==> src/rtl/key_pkg.sv <==
// Shared types and default timing constants for the pushbutton detector.
package key_pkg;

   localparam int CNT_W      = 26;
   localparam int T_DB_DEF   = 500_000;     // 10 ms at 50 MHz
   localparam int T_LONG_DEF = 50_000_000;  // 1 s at 50 MHz

   typedef logic [CNT_W-1:0] cnt_t;

   typedef enum logic [1:0] {
      IDLE       = 2'd0,
      PRESS_DB   = 2'd1,
      PRESSED    = 2'd2,
      RELEASE_DB = 2'd3
   } key_state_e;

endpackage

==> src/rtl/key_detect_module_if.sv <==
// Button input and event outputs of the key detector.
interface key_detect_module_if;

   logic KEY_In;     // raw button, active-low, asynchronous
   logic H2L_Sig;    // press pulse
   logic L2H_Sig;    // release pulse
   logic Long_Sig;   // long-press pulse
   logic Key_State;  // debounced level, 1 = pressed

   modport master (output KEY_In, input H2L_Sig, L2H_Sig, Long_Sig, Key_State);
   modport slave  (input KEY_In, output H2L_Sig, L2H_Sig, Long_Sig, Key_State);

endinterface

==> src/rtl/key_sync.sv <==
// Two-flop synchronizer for an asynchronous single-bit input.
module key_sync #(
   parameter logic RST_VAL = 1'b1
) (
   input  logic CLK,
   input  logic RST_n,
   input  logic d,
   output logic q
);

   logic s1;

   // Two back-to-back flops; both load RST_VAL so reset looks like an idle line.
   always_ff @(posedge CLK or negedge RST_n) begin
      if (!RST_n) begin
         s1 <= RST_VAL;
         q  <= RST_VAL;
      end else begin
         s1 <= d;
         q  <= s1;
      end
   end

endmodule

==> src/rtl/key_detect_module.sv <==
// Debounced pushbutton detector: press/release/long-press pulses and level.
module key_detect_module
   import key_pkg::*;
#(
   parameter int T_DB   = T_DB_DEF,
   parameter int T_LONG = T_LONG_DEF
) (
   input  logic                CLK,
   input  logic                RST_n,
   key_detect_module_if.slave  kif
);

   localparam cnt_t DB_END   = cnt_t'(T_DB);
   localparam cnt_t LONG_END = cnt_t'(T_LONG);
   localparam cnt_t ONE      = cnt_t'(1);

   logic       key_s;
   key_state_e state, state_nx;
   cnt_t       db_cnt, db_nx, long_cnt, long_nx;
   logic       long_done, long_done_nx;
   logic       h2l_q, l2h_q, long_q, key_st_q;
   logic       h2l_nx, l2h_nx, long_sig_nx, key_st_nx;

   key_sync #(.RST_VAL(1'b1)) u_sync (
      .CLK   (CLK),
      .RST_n (RST_n),
      .d     (kif.KEY_In),
      .q     (key_s)
   );

   // State, counters and all outputs are registered together.
   always_ff @(posedge CLK or negedge RST_n) begin
      if (!RST_n) begin
         state     <= IDLE;
         db_cnt    <= '0;
         long_cnt  <= '0;
         long_done <= 1'b0;
         h2l_q     <= 1'b0;
         l2h_q     <= 1'b0;
         long_q    <= 1'b0;
         key_st_q  <= 1'b0;
      end else begin
         state     <= state_nx;
         db_cnt    <= db_nx;
         long_cnt  <= long_nx;
         long_done <= long_done_nx;
         h2l_q     <= h2l_nx;
         l2h_q     <= l2h_nx;
         long_q    <= long_sig_nx;
         key_st_q  <= key_st_nx;
      end
   end

   // Next-state, debounce counting and long-press tracking.
   always_comb begin
      state_nx     = state;
      db_nx        = db_cnt;
      long_nx      = long_cnt;
      long_done_nx = long_done;
      h2l_nx       = 1'b0;
      l2h_nx       = 1'b0;
      long_sig_nx  = 1'b0;
      key_st_nx    = key_st_q;

      // Hold time keeps running through a release bounce, so a long press
      // that completes while the release is still being debounced counts.
      if ((state == PRESSED || state == RELEASE_DB) && long_cnt != LONG_END) begin
         long_nx = long_cnt + ONE;
         if (long_nx == LONG_END && !long_done) begin
            long_sig_nx  = 1'b1;
            long_done_nx = 1'b1;
         end
      end

      case (state)
         IDLE: begin
            if (!key_s) begin
               state_nx = PRESS_DB;
               db_nx    = ONE;
            end
         end
         PRESS_DB: begin
            if (key_s) begin
               state_nx = IDLE;
               db_nx    = '0;
            end else if (db_cnt + ONE == DB_END) begin
               state_nx     = PRESSED;
               db_nx        = '0;
               h2l_nx       = 1'b1;
               key_st_nx    = 1'b1;
               long_nx      = '0;
               long_done_nx = 1'b0;
            end else begin
               db_nx = db_cnt + ONE;
            end
         end
         PRESSED: begin
            if (key_s) begin
               state_nx = RELEASE_DB;
               db_nx    = ONE;
            end
         end
         RELEASE_DB: begin
            if (!key_s) begin
               state_nx = PRESSED;
               db_nx    = '0;
            end else if (db_cnt + ONE == DB_END) begin
               state_nx  = IDLE;
               db_nx     = '0;
               l2h_nx    = 1'b1;
               key_st_nx = 1'b0;
            end else begin
               db_nx = db_cnt + ONE;
            end
         end
         default: state_nx = IDLE;
      endcase
   end

   assign kif.H2L_Sig   = h2l_q;
   assign kif.L2H_Sig   = l2h_q;
   assign kif.Long_Sig  = long_q;
   assign kif.Key_State = key_st_q;

endmodule
==> src/flat_wrapper.sv <==
// flat-port wrapper written by rule: the top's interface ports become plain ports
module key_detect_module_flat import key_pkg::*;
#(
   parameter int T_DB   = T_DB_DEF,
   parameter int T_LONG = T_LONG_DEF
)
  (CLK, RST_n, kif_KEY_In, kif_H2L_Sig, kif_L2H_Sig, kif_Long_Sig, kif_Key_State);
  key_detect_module_if kif_i ();
  input  logic CLK;
  input  logic RST_n;
  input wire logic [$bits(kif_i.KEY_In)-1:0] kif_KEY_In;
  output wire logic [$bits(kif_i.H2L_Sig)-1:0] kif_H2L_Sig;
  output wire logic [$bits(kif_i.L2H_Sig)-1:0] kif_L2H_Sig;
  output wire logic [$bits(kif_i.Long_Sig)-1:0] kif_Long_Sig;
  output wire logic [$bits(kif_i.Key_State)-1:0] kif_Key_State;
  assign kif_i.KEY_In = kif_KEY_In;
  assign kif_H2L_Sig = kif_i.H2L_Sig;
  assign kif_L2H_Sig = kif_i.L2H_Sig;
  assign kif_Long_Sig = kif_i.Long_Sig;
  assign kif_Key_State = kif_i.Key_State;
  key_detect_module #(.T_DB(T_DB), .T_LONG(T_LONG)) u_core (.CLK(CLK), .RST_n(RST_n), .kif(kif_i));
endmodule
==> config.mk <==
export PLATFORM = ihp-sg13g2
export DESIGN_NAME = key_detect_module_flat
export DESIGN_NICKNAME = d
export VERILOG_FILES = /design/src/rtl/key_pkg.sv /design/src/rtl/key_detect_module_if.sv /design/src/rtl/key_sync.sv /design/src/rtl/key_detect_module.sv /design/src/flat_wrapper.sv
export SDC_FILE = /design/constraint.sdc
export NUM_CORES = 1
export LEC_CHECK = 0
export ABC_AREA = 0
export BUFFER_PORTS_ARGS = -buffer_cell sg13g2_buf_2
export CAP_MARGIN = 0
export CORE_MARGIN = 17
export CORE_UTILIZATION = 60
export DETAILED_ROUTE_END_ITERATION = 12
export PLACE_DENSITY_LB_ADDON = 0.05
export SLEW_MARGIN = 15
export SYNTH_ARGS = -nofsm -noshare
export SYNTH_HDL_FRONTEND = slang
export SYNTH_HIERARCHICAL = 1
export SYNTH_SLANG_ARGS = --single-unit
export TNS_END_PERCENT = 20
==> constraint.sdc <==
create_clock -name CLK -period 2.1 [get_ports CLK]
set_input_delay 0.315 -clock CLK [delete_from_list [all_inputs] [get_ports CLK]]
set_output_delay 0.315 -clock CLK [all_outputs]
set_load 0.005 [all_outputs]
# Word-level counts from Yosys, hierarchy flattened
# Index checks and enable logic that the tools add are counted.
# totals
wordCells	69
latchBits	0
n_memories	0
rom_bits	0
output_inout_bits	4
reg_bits	61
ramBits	0
# op_classes
div	0
muxes	34
bitwise	0
reduce_logical	9
eq_ne	14
add_sub_neg	2
n_shift	0
magnitude_cmp	0
n_mul	0
# op_table
op	n
$mux 26	9
$pmux 26 s4	1
$add 26x1->26 const B	2
$eq 26x19->1 const B	1
$eq 26x26->1 const B	1
$ne 26x26->1 const B	1
$mux 1	16
$mux 2	6
$ne 2x2->1 const B	5
$pmux 2 s4	1
$reduce_and 5->1	1
$eq 2x2->1 const B	2
$reduce_and 4->1	1
$ne 3x2->1 const B	1
$ne 3x3->1 const B	1
$eq 2x1->1 const B	1
$logic_and 1x1->1	2
$logic_not 2->1	1
$ne 2x1->1 const B	1
$pmux 1 s2	1
$reduce_and 2->1	1
$reduce_bool 2->1	1
$logic_not 1->1	1
$logic_or 1x1->1	1

# Longest topological paths before layout
# Gate-level depths: netlist (run 1).
# depth
word_depth	8
depth_mapped	11

# Modules after synthesis
# Netlist (run 1), hierarchy kept.
# by_module_without_submodules
mod	cells_per_inst	area_per_inst_um2	seq_area_each_um2	instances
key_detect_module	388	6190.7	2890.3	1
key_sync	4	112.5	98.0	1

# Least setup slack after synthesis (run 1)
# No wires, ideal clock.
# synth_timing
kind	register -> register
start	register u_core.db_cnt[0]
end	register u_core.long_cnt[1]
setup_ns	0.119
arrival_ns	1.657
path_buffers	4
stages_incl_launch_ff	11
synth_period_minus_slack_ns	1.776
setup_slack_ns	0.324
cell_sequence	dfrbpq_1 buf_8 nand4_1 buf_4 nor4_2 nand3b_1 a221oi_1 and4_1 buf_8 buf_8 nor2_1
# synth_via
elab_chain_len	5
# synth_rtl
item	line_no	source
from (decl)	key_detect_module.sv:19	cnt_t db_cnt, db_nx, long_cnt, long_nx;
from (signal assigned)	key_detect_module.sv:44	db_cnt <= db_nx;
$add 26x1->26	key_detect_module.sv:86	end else if (db_cnt + ONE == DB_END) begin
$eq 26x19->1	key_detect_module.sv:86	
$mux 26	key_detect_module.sv:86	
$mux 26	key_detect_module.sv:83	if (key_s) begin
$mux 26	key_detect_module.sv:75	case (state)
named net u_core.long_nx[1]	key_detect_module.sv:19	
to (signal assigned)	key_detect_module.sv:45	long_cnt <= long_nx;
to (decl)	key_detect_module.sv:19	
# The timed path passes the listed nets, and every way through them passes these cells.
# A chain may end at the register's enable or synchronous reset.

# Worst setup path in the final report (run 1)
# layout_timing
start	register u_core.db_cnt[1]
end	register u_core.long_cnt[3]
# The elaborated chain is that of the path after synthesis.

==> impl_metrics.py, run 1 <==
metrics = {
    "clock_network": {
        "numClockSinks": 61,
        "cts_hold_buf": 0,
        "cts.repair.resized": 0,
        "clockRootBuffer": "buf_4",
        "clockBufferDepth": 2,
        "cts_tree": "built",
        "cts_buffers": 17,
        "clk_latency_ns": 0.33,
        "postCtsSetupRepairBufs": 0,
        "cts.htree.levels": 4,
        "clk_pin_slew_worst_paths_ns": 0.03,
    },
    "route": {
        "drtIter0Drc": 265,
        "vias": 2953,
        "drc": 0,
        "firstDrtPassIters": 4,
        "ant_nets": 0,
        "post_drt_wl_per_cell_um": 22.91,
        "via_per_inst": 6.727,
        "wl_um": 10060,
    },
    "setup_path": {
        "startpoint_type": "flop",
        "required_ns": 2.31,
        "critical-path-slowest-cell": "and4_1",
        "crit_arrival_ns": 2.07,
        "ff2ff_setup_slack_ns": 0.24,
        "crit_path_end_kind": "flop",
        "critPathMaxFanout": 8,
        "cp_common_cell": "buf_1",
        "cp_cell_sequence": "nand4_1 > buf_4 > nor4_2 > buf_1 > nand2b_1 > a22oi_1 > and4_1 > buf_1 > nor2_1",
        "critPathMaxStageDelay_ns": 0.28,
        "worstSetupPathType": "flop to flop",
    },
    "final_layout": {
        "fin_cells": 439,
        "finalNetCount": 441,
        "drive_gt1_share_pct": 6.606,
        "n_fill_cell": 466,
        "synthToLayoutAreaGrowth_pct": 8.952,
        "final_cell_mix": "dfrbpq_1 (61), buf_1 (42), o21ai_1 (35), nor2_1 (34), nand3_1 (31)",
        "top_regs": "u_core/db_cnt: 26 flops, u_core/long_cnt: 26 flops, u_core/state: 2 flops",
        "n_antenna_cell": 0,
        "fin_area_um2": 6868,
        "multi_input_area_um2": 3008,
        "layout_commonest_cell": "dfrbpq_1",
        "register_area_um2": 2988,
    },
    "sta": {
        "finClkSkew_ns": 0.006037,
        "fin_tns_setup_ns": 0,
        "finalCritPeriodShare_pct": 88.49,
        "drv_fanout": 1,
        "finalSetupViolations": 0,
        "worstMarginPinSlew_ns": 0.3738,
        "timing.fmax_mhz": 538.1,
        "final.min_clock_period_ns": 1.858,
        "drv_slew": 0,
        "hold_viol": 0,
        "rsz0062_at_grt": "false",
        "max-slew-margin-rel_pct": 85.09,
    },
    "floorplanning": {
        "pin_count": 7,
        "taps": 0,
        "rows": 26,
        "core-area_um2": 10000,
        "die_y_um": 136.5,
        "dieArea_um2": 18630,
        "die_w_um": 136.5,
        "start_util_pct": 63.03,
    },
    "flow_run": {
        "max_cap_viol_count": 0,
    },
    "placed_design": {
        "placed_cells": 416,
        "hpwl_um": 7315,
        "port_buffers": 6,
        "placed_cell_area_um2": 6428,
        "place_congestion": 0.4518,
    },
    "global_routing": {
        "antenna_found_initial": 0,
        "grt_pass1_vias": 2986,
        "grt.overflow.total": 0,
        "grt_max_degree": 17,
        "track_usage_pct": 8.259,
        "grt_pass1_wl_um": 17500,
    },
    "min_path": {
        "hold_path_class": "primary input to flop",
    },
    "synth": {
        "ys_seq_area_share_pct": 47.41,
        "synth_cells": 392,
        "synth_cell_types": 31,
        "ys_ff_latch": 61,
        "syn_area_um2": 6303,
        "postSynthAreaPerCell_um2": 16.08,
        "syn_nets": 395,
        "yosys_warnings": 5,
    },
    "power": {
        "p_per_area_nw_per_um2": 368.6,
        "p_switching_mw": 0.3632,
        "seq_power_share_pct": 62.6,
        "power.total_mw": 2.532,
        "pwr-share-clk_pct": 35.4,
        "leakage_nw": 233.5,
        "combPwrFrac_pct": 2.0,
        "peakVddDrop_v": 0.01210,
        "p_sw_share_pct": 14.35,
        "p_int_mw": 2.168,
    },
    "status": {
        "violations": "fanout limit",
        "outcome": "complete, but fails checks",
    },
}
critical path: cells and delay by family, from the launching register on:
kind	cells	cell delay, ns
buffers and inverters	3	0.52
flip-flops	1	0.25
AO/OA/AOI/OAI	1	0.14
AND/OR/NAND/NOR	5	0.85
synth_stat cells:
library cell	number	share of area (%)
nor4_1	8	1.4
mux2_1	2	0.58
xnor2_1	7	1.6
nor2b_1	4	0.58
nor4_2	2	0.69
or2_1	3	0.43
a21o_1	12	2.4
nor3_1	9	1.3
and2_1	10	1.4
buf_4	1	0.23
inv_2	2	0.23
nor2_1	34	3.9
or4_1	2	0.46
nand3b_1	10	2.0
a21oi_1	20	2.9
nand4_1	27	4.7
xor2_1	23	5.3
nand3_1	31	4.5
a221oi_1	2	0.46
a22oi_1	2	0.34
and3_1	2	0.40
or3_1	10	2.0
nand2_1	27	3.1
inv_1	12	1.0
and4_1	6	1.4
buf_2	2	0.29
dfrbpq_1	61	47
nand2b_1	6	0.86
buf_8	3	1.1
buf_1	17	2.0
o21ai_1	35	5.0
through the flow:
step	setup WS, ns	hold slack [ns]	util, %
final	0.2417	0.09419	68.67
after global routing	0.06908	0.06625	68.67
after CTS	0.1720	0.08184	68.36
after detailed placement	0.1944	0.1863	64.28
after global placement	0.2421	0.1841	64.28
after floorplan	0.3245	0.1836	-
cells by family after synthesis:
| kind of cell | count (synthesis) | share of synthesized area (%) |
|---|---|---|
| buffers and inverters | 37 | 4.865 |
| AND/OR/NAND/NOR | 191 | 29.10 |
| AO/OA/AOI/OAI | 71 | 11.14 |
| multiplexers | 2 | 0.5757 |
| XOR/XNOR | 30 | 6.909 |
| flip-flops | 61 | 47.41 |
routing by layer:
metal,part of all wire (%),routed length (µm),track usage [%]
Metal2,50,5025,19.85
Metal3,47,4760,13.80
Metal4,2.7,271,0.05070
Metal5,0,0,0
worst paths after layout:
kind | cells past startpoint | to | from
worst max-delay path | 9 | u_core/long_cnt[3]$_DFF_PN0_ | u_core/db_cnt[1]$_DFFE_PN0P_
worst min-delay path | 2 | u_core/u_sync/s1$_DFF_PN1_ | kif_KEY_In
worst max register to register | 9 | u_core/long_cnt[3]$_DFF_PN0_ | u_core/db_cnt[1]$_DFFE_PN0P_
worst min register to register | 0 | u_core/u_sync/q$_DFF_PN1_ | u_core/u_sync/s1$_DFF_PN1_
max in group asynchronous | 3 | u_core/db_cnt[21]$_DFFE_PN0P_ | RST_n
min in group asynchronous | 1 | u_core/long_cnt[5]$_DFF_PN0_ | RST_n
layout make-up:
class,count,area share [%]
clock buffers,17,5.707
clock inverters,3,0.2378
inverters,14,1.162
multi-input cells,294,43.80
flip-flops and latches,61,43.51
repair buffers,50,5.575
power by group through the flow:
stage	registers [mW]	clock network [mW]	logic [mW]
2_1_floorplan	1.60	0	0.0285
3_3_place_gp	1.60	0	0.0510
3_5_place_dp	1.60	0	0.0518
4_1_cts	1.58	0.912	0.0520
5_1_grt	1.58	0.971	0.0587
6_report	1.58	0.897	0.0515
Note: power is estimated with default switching activity, not from simulation.
==> run 2: changes to the inputs <==
Settings changed: SYNTH_HIERARCHICAL 1 to not set.
==> run 2 against run 1 <==
Compared with the run above:
- critical path depth shrank 1
- clock skew shrank 0.0024 ns
- largest power group unchanged
- hold slack lost 0.0039 ns
- sequential power is essentially flat
- maximum frequency grew 1.8%
- synthesized cell count shrank 1.3%
- final cell count shrank 2.7%
- critical path type unchanged
- non-clock buffer count shrank 10
- the flow still finishes with violations (fanout limit)
==> impl_metrics.py, run 2 <==
metrics = {
    "status": {
        "outcome": "complete, but fails checks",
        "violations": "fanout limit",
    },
    "setup_path": {
        "critical-path-slowest-cell": "a221oi_1",
        "worstSetupPathType": "flop to flop",
        "startpoint_type": "flop",
        "crit_path_end_kind": "flop",
        "crit_arrival_ns": 2.04,
        "required_ns": 2.32,
        "cp_cell_sequence": "nand4_1 > buf_1 > nor3_1 > nand3_1 > a221oi_1 > buf_1 > o21ai_1 > a21o_1",
        "cp_common_cell": "buf_1",
        "critPathMaxFanout": 8,
        "critPathMaxStageDelay_ns": 0.35,
    },
    "synth": {
        "postSynthAreaPerCell_um2": 16.16,
        "synthXorXnorAreaFrac_pct": 5.572,
        "synth_cells": 387,
        "synth_mux_area_share_pct": 0.5804,
        "synthTopCellsByArea": "dfrbpq_1 (48%), o21ai_1 (5.4%), nor2_1 (4.2%), xor2_1 (3.7%), nand4_1 (3.7%)",
        "synth_cell_types": 29,
        "synth-simple-area-share_pct": 29.66,
        "synth_most_common_cell": "dfrbpq_1",
        "yosysTopAreaCellShare_pct": 47.80,
        "yosys_warnings": 1,
        "ys_seq_area_share_pct": 47.80,
        "syn_area_um2": 6252,
        "ys_ff_latch": 61,
        "synth_ff_type": "dfrbpq_1",
        "synth_common_cells": "dfrbpq_1 (61), o21ai_1 (37), nor2_1 (36)",
        "yosys.area.top_type": "dfrbpq_1",
        "synth_comb_area_leader": "simple AND/OR/NAND/NOR gates",
        "synth-compound-area-share_pct": 11.98,
        "syn_nets": 390,
    },
    "route": {
        "post_drt_wl_per_cell_um": 23.67,
        "drc": 0,
        "drtIter0Drc": 283,
        "firstDrtPassIters": 4,
        "ant_nets": 0,
        "vias": 2996,
        "via_per_inst": 7.016,
        "wl_um": 10110,
    },
    "power": {
        "peakVddDrop_v": 0.002762,
        "p_per_area_nw_per_um2": 378.1,
        "leakage_nw": 238.1,
    },
    "final_layout": {
        "n_antenna_cell": 0,
        "layout_commonest_cell": "dfrbpq_1",
        "final_cell_mix": "dfrbpq_1 (61), o21ai_1 (37), nor2_1 (36), buf_1 (33), nand2_1 (27)",
        "n_fill_cell": 473,
        "finalNetCount": 429,
        "synthToLayoutAreaGrowth_pct": 8.009,
        "top_regs": "u_core.db_cnt: 26 flops, u_core.long_cnt: 26 flops, u_core.state: 2 flops",
        "drive_gt1_share_pct": 6.089,
    },
    "floorplanning": {
        "dieArea_um2": 18520,
        "core-area_um2": 10000,
        "die_w_um": 136.1,
        "start_util_pct": 62.52,
        "rows": 26,
        "die_y_um": 136.1,
        "pin_count": 7,
        "taps": 0,
    },
    "global_routing": {
        "antenna_found_initial": 0,
        "grt_pass1_vias": 2969,
        "grt_pass1_wl_um": 17020,
        "grt_max_degree": 17,
        "track_usage_pct": 8.157,
        "grt.overflow.total": 0,
    },
    "clock_network": {
        "cts_buffers": 17,
        "clk_latency_ns": 0.33,
        "cts_tree": "built",
        "clockRootBuffer": "buf_4",
        "cts.htree.levels": 4,
        "cts.repair.resized": 0,
        "clk_pin_slew_worst_paths_ns": 0.03,
        "numClockSinks": 61,
        "cts_hold_buf": 0,
        "postCtsSetupRepairBufs": 0,
        "clockBufferDepth": 2,
    },
    "placed_design": {
        "hpwl_um": 7506,
        "dp_slack_ns": 0.3244,
        "place_congestion": 0.5097,
        "port_buffers": 6,
    },
    "min_path": {
        "hold_path_class": "primary input to flop",
    },
    "sta": {
        "finalSetupViolations": 0,
        "drv_fanout": 1,
        "timing.final.ws_setup_ns": 0.2745,
        "rsz0062_at_grt": "false",
        "finClkSkew_ns": 0.003602,
        "drv_slew": 0,
        "timing.fmax_mhz": 547.8,
        "worstMarginPinSlew_ns": 0.3643,
        "finalCritPeriodShare_pct": 86.93,
        "fin_tns_setup_ns": 0,
        "final.min_clock_period_ns": 1.825,
        "hold_viol": 0,
        "max-slew-margin-rel_pct": 85.47,
    },
    "flow_run": {
        "max_cap_viol_count": 0,
    },
}
-- run 2: cell type report --
cell class                 count  area (µm²)  share of cell area [%]
multi-input combinational    294        2988                   44.25
sequential                    61        2988                   44.25
clock inverter                 3       16.33                  0.2418
inverter                      12       65.32                  0.9672
timing repair buffer          40       303.0                   4.487
clock buffer                  17       391.9                   5.803
-- run 2: final timing paths --
| check | start | to | slack [ns] | cells after the start |
|---|---|---|---|---|
| setup reg to reg | u_core.db_cnt[0]$_DFFE_PN0P_ | u_core.db_cnt[17]$_DFFE_PN0P_ | 0.27 | 8 |
| setup / recovery | u_core.db_cnt[0]$_DFFE_PN0P_ | u_core.db_cnt[17]$_DFFE_PN0P_ | 0.27 | 8 |
| min in group asynchronous | RST_n | u_core.long_cnt[8]$_DFF_PN0_ | 0.21 | 1 |
| hold reg to reg | u_core.u_sync.s1$_DFF_PN1_ | u_core.u_sync.q$_DFF_PN1_ | 0.19 | 0 |
| hold / removal | kif_KEY_In | u_core.u_sync.s1$_DFF_PN1_ | 0.09 | 2 |
| max in group asynchronous | RST_n | u_core.db_cnt[10]$_DFFE_PN0P_ | 1.42 | 3 |
-- run 2: through the flow --
| step | total power, mW | instances | util, % | instance area (µm²) | hold slack [ns] |
|---|---|---|---|---|---|
| 2_1_floorplan | 1.627 | 387 | - | 6252 | 0.1836 |
| 3_3_place_gp | 1.655 | 407 | 63.44 | 6345 | 0.1846 |
| 3_5_place_dp | 1.657 | 407 | 63.44 | 6345 | 0.1861 |
| 4_1_cts | 2.567 | 427 | 67.53 | 6753 | 0.08055 |
| 5_1_grt | 2.632 | 427 | 67.53 | 6753 | 0.06718 |
| 6_report | 2.554 | 427 | 67.53 | 6753 | 0.09034 |
-- run 2: worst max-delay path: cells and delay by family, from the launching register on --
kind	cells	cell delay (ns)
buffers and inverters	2	0.42
DFF	1	0.25
AOI/OAI and AO/OA	3	0.59
and+or+nand+nor	3	0.44
-- run 2: per-layer routing --
metal / part of all wire [%] / global-route usage, % / routed length (µm)
Metal2: 48 / 19.32 / 4890
Metal3: 49 / 13.78 / 4956
Metal4: 2.6 / 0.1273 / 258
Metal5: 0.040 / 0 / 4
-- run 2: cell families (layout without fill, tap and decap cells) --
family / after synthesis / in the layout
buffers and inverters: 32 / 72
xor gates and xnor gates: 24 / 24
and+or+nand+nor: 192 / 192
DFF: 61 / 61
muxes: 2 / 2
AOI/OAI and AO/OA: 76 / 76
-- run 2: report_power, final --
part	switching, mW	internal [mW]
Clock	0.334	0.578
Combinational	0.0403	0.0156
Sequential	0.00781	1.58
==> run 3: changes to the inputs <==
Settings changed: CTS_BUF_LIST set to sg13g2_buf_8.
==> run 3 against run 2 <==
Compared with the run above:
- the run still ends with fanout limit unresolved
- register-to-register slack hardly changed
- worst setup slack worse by 0.014 ns
- sequential cell count stayed put
- final cell count stayed put
- hold slack better by 0.10 ns
- die area stayed put
- critical endpoint is now u_core.long_cnt[7]$_DFF_PN0_
- clock power is 2% higher
- routed wire length hardly changed
- clock skew is 0.00095 ns lower
- non-clock buffer count stayed put
- sequential share of layout area is 0.059 points lower
- first-iteration DRC count is 7.1% lower
- highest routed layer is now Metal4
==> impl_metrics.py, run 3 (synthesis gave the netlist of run 2 again) <==
metrics = {
    "status": {
        "outcome": "complete, but fails checks",
        "violations": "fanout limit",
    },
    "floorplanning": {
        "core-area_um2": 10000,
        "dieArea_um2": 18520,
        "die_y_um": 136.1,
        "pin_count": 7,
        "die_w_um": 136.1,
        "taps": 0,
        "start_util_pct": 62.52,
        "rows": 26,
    },
    "placed_design": {
        "placed_cells": 407,
        "place_congestion": 0.5097,
        "port_buffers": 6,
        "dp_slack_ns": 0.3244,
        "hpwl_um": 7506,
    },
    "final_layout": {
        "n_antenna_cell": 0,
        "layout_commonest_cell": "dfrbpq_1",
        "finalNetCount": 429,
        "top_regs": "u_core.db_cnt: 26 flops, u_core.long_cnt: 26 flops, u_core.state: 2 flops",
        "synthToLayoutAreaGrowth_pct": 8.154,
        "drive_gt1_share_pct": 6.089,
        "final_cell_mix": "dfrbpq_1 (61), o21ai_1 (37), nor2_1 (36), buf_1 (33), nand2_1 (27)",
        "fin_cells": 427,
        "utilization_pct": 67.62,
        "n_fill_cell": 474,
    },
    "power": {
        "p_switching_mw": 0.3822,
        "pwr-share-clk_pct": 36.0,
        "peakVddDrop_v": 0.003492,
        "leakage_nw": 237.7,
        "combPwrFrac_pct": 2.2,
        "p_int_mw": 2.187,
        "seq_power_share_pct": 61.8,
        "p_sw_share_pct": 14.88,
        "p_per_area_nw_per_um2": 380.0,
    },
    "sta": {
        "rsz0062_at_grt": "false",
        "hold_viol": 0,
        "drv_fanout": 1,
        "max-slew-margin-rel_pct": 85.86,
        "worstMarginPinSlew_ns": 0.3546,
        "finalSetupViolations": 0,
        "timing.fmax_mhz": 543.7,
        "timing.final.ws_setup_ns": 0.2608,
        "final.min_clock_period_ns": 1.839,
        "finClkSkew_ns": 0.002656,
        "fin_tns_setup_ns": 0,
        "finalCritPeriodShare_pct": 87.58,
        "drv_slew": 0,
    },
    "min_path": {
        "holdPathEnd": "u_core.u_sync.q$_DFF_PN1_",
        "hp-start": "u_core.u_sync.s1$_DFF_PN1_",
        "hold_path_depth": 0,
        "hold_path_class": "flop to flop",
    },
    "clock_network": {
        "clockRootBuffer": "buf_8",
        "cts_tree": "built",
        "clockBufferDepth": 2,
        "postCtsSetupRepairBufs": 0,
        "clk_pin_slew_worst_paths_ns": 0.03,
        "cts_buffers": 17,
        "cts.htree.levels": 4,
        "numClockSinks": 61,
        "cts_hold_buf": 0,
        "cts.repair.resized": 0,
        "clk_latency_ns": 0.22,
    },
    "setup_path": {
        "ff2ff_setup_slack_ns": 0.26,
        "critPathTopFamily": "simple AND/OR/NAND/NOR gates",
        "crit_buf_inv": 3,
        "critPathMaxFanout": 8,
        "r2r_start": "u_core.db_cnt[0]$_DFFE_PN0P_",
        "cp_common_cell": "buf_1",
        "cp_num_cells": 9,
        "r2r-end": "u_core.long_cnt[7]$_DFF_PN0_",
        "crit_path_end_kind": "flop",
        "rr_worst_depth": 9,
        "startpoint_type": "flop",
        "required_ns": 2.21,
        "critPathMaxStageDelay_ns": 0.30,
        "crit_arrival_ns": 1.94,
        "worstSetupPathType": "flop to flop",
        "cp_cell_sequence": "nand4_1 > buf_1 > nor4_2 > nand2_1 > a221oi_1 > and4_1 > buf_2 > buf_1 > nor2_1",
        "critical-path-slowest-cell": "and4_1",
    },
    "global_routing": {
        "grt_pass1_wl_um": 17000,
        "grt.overflow.total": 0,
        "grt_pass1_vias": 2960,
        "grt_max_degree": 17,
        "antenna_found_initial": 0,
        "track_usage_pct": 8.146,
    },
    "route": {
        "firstDrtPassIters": 4,
        "drtIter0Drc": 263,
        "wl_um": 10110,
        "via_per_inst": 6.970,
        "ant_nets": 0,
        "drc": 0,
        "post_drt_wl_per_cell_um": 23.67,
        "vias": 2976,
    },
    "flow_run": {
        "max_cap_viol_count": 0,
    },
}
==> run 3: layout make-up <==
type,instances,area [µm²],share of cell area [%]
clock buffers,17,401.0,5.930
clock inverters,3,16.33,0.2415
inverters,12,65.32,0.9659
multi-input cells,294,2988,44.19
flip-flops and latches,61,2988,44.19
repair buffers,40,303.0,4.481
==> run 3: per-layer routing <==
| layer | GRT usage (%) | wire [µm] | up-vias |
|---|---|---|---|
| Metal1 | - | - | 1529 |
| Metal2 | 19.50 | 4848 | 1376 |
| Metal3 | 13.67 | 4953 | 71 |
| Metal4 | 0.05092 | 305 | 0 |
| Metal5 | 0 | 0 | - |
==> run 3: per-stage QoR <==
step	total power, mW	instance area, µm²	hold WS (ns)
after global routing	2.645	6762	0.1844
final	2.570	6762	0.1931
after detailed placement	1.657	6345	0.1861
after CTS	2.582	6762	0.1886
after global placement	1.655	6345	0.1846
after floorplan	1.627	6252	0.1836
==> run 3: how the worst max path moves through the flow <==
stage,start,endpoint,slack (ns)
6_report,u_core.db_cnt[0]$_DFFE_PN0P_,u_core.long_cnt[7]$_DFF_PN0_,0.26
5_1_grt,u_core.db_cnt[0]$_DFFE_PN0P_,u_core.db_cnt[17]$_DFFE_PN0P_,0.08
4_1_cts,u_core.db_cnt[0]$_DFFE_PN0P_,u_core.long_cnt[7]$_DFF_PN0_,0.30
3_5_place_dp,u_core.db_cnt[0]$_DFFE_PN0P_,u_core.long_cnt[8]$_DFF_PN0_,0.32
3_3_place_gp,u_core.db_cnt[0]$_DFFE_PN0P_,u_core.db_cnt[16]$_DFFE_PN0P_,0.38
2_1_floorplan,u_core.db_cnt[6]$_DFFE_PN0P_,u_core.long_cnt[5]$_DFF_PN0_,0.70
==> run 3: power groups by stage <==
stage	Combinational [mW]	Sequential [mW]	Clock [mW]
global placement	0.0550	1.60	0
detailed placement	0.0563	1.60	0
global route	0.0632	1.59	0.994
CTS	0.0565	1.59	0.938
floorplan	0.0262	1.60	0
finish	0.0558	1.59	0.926
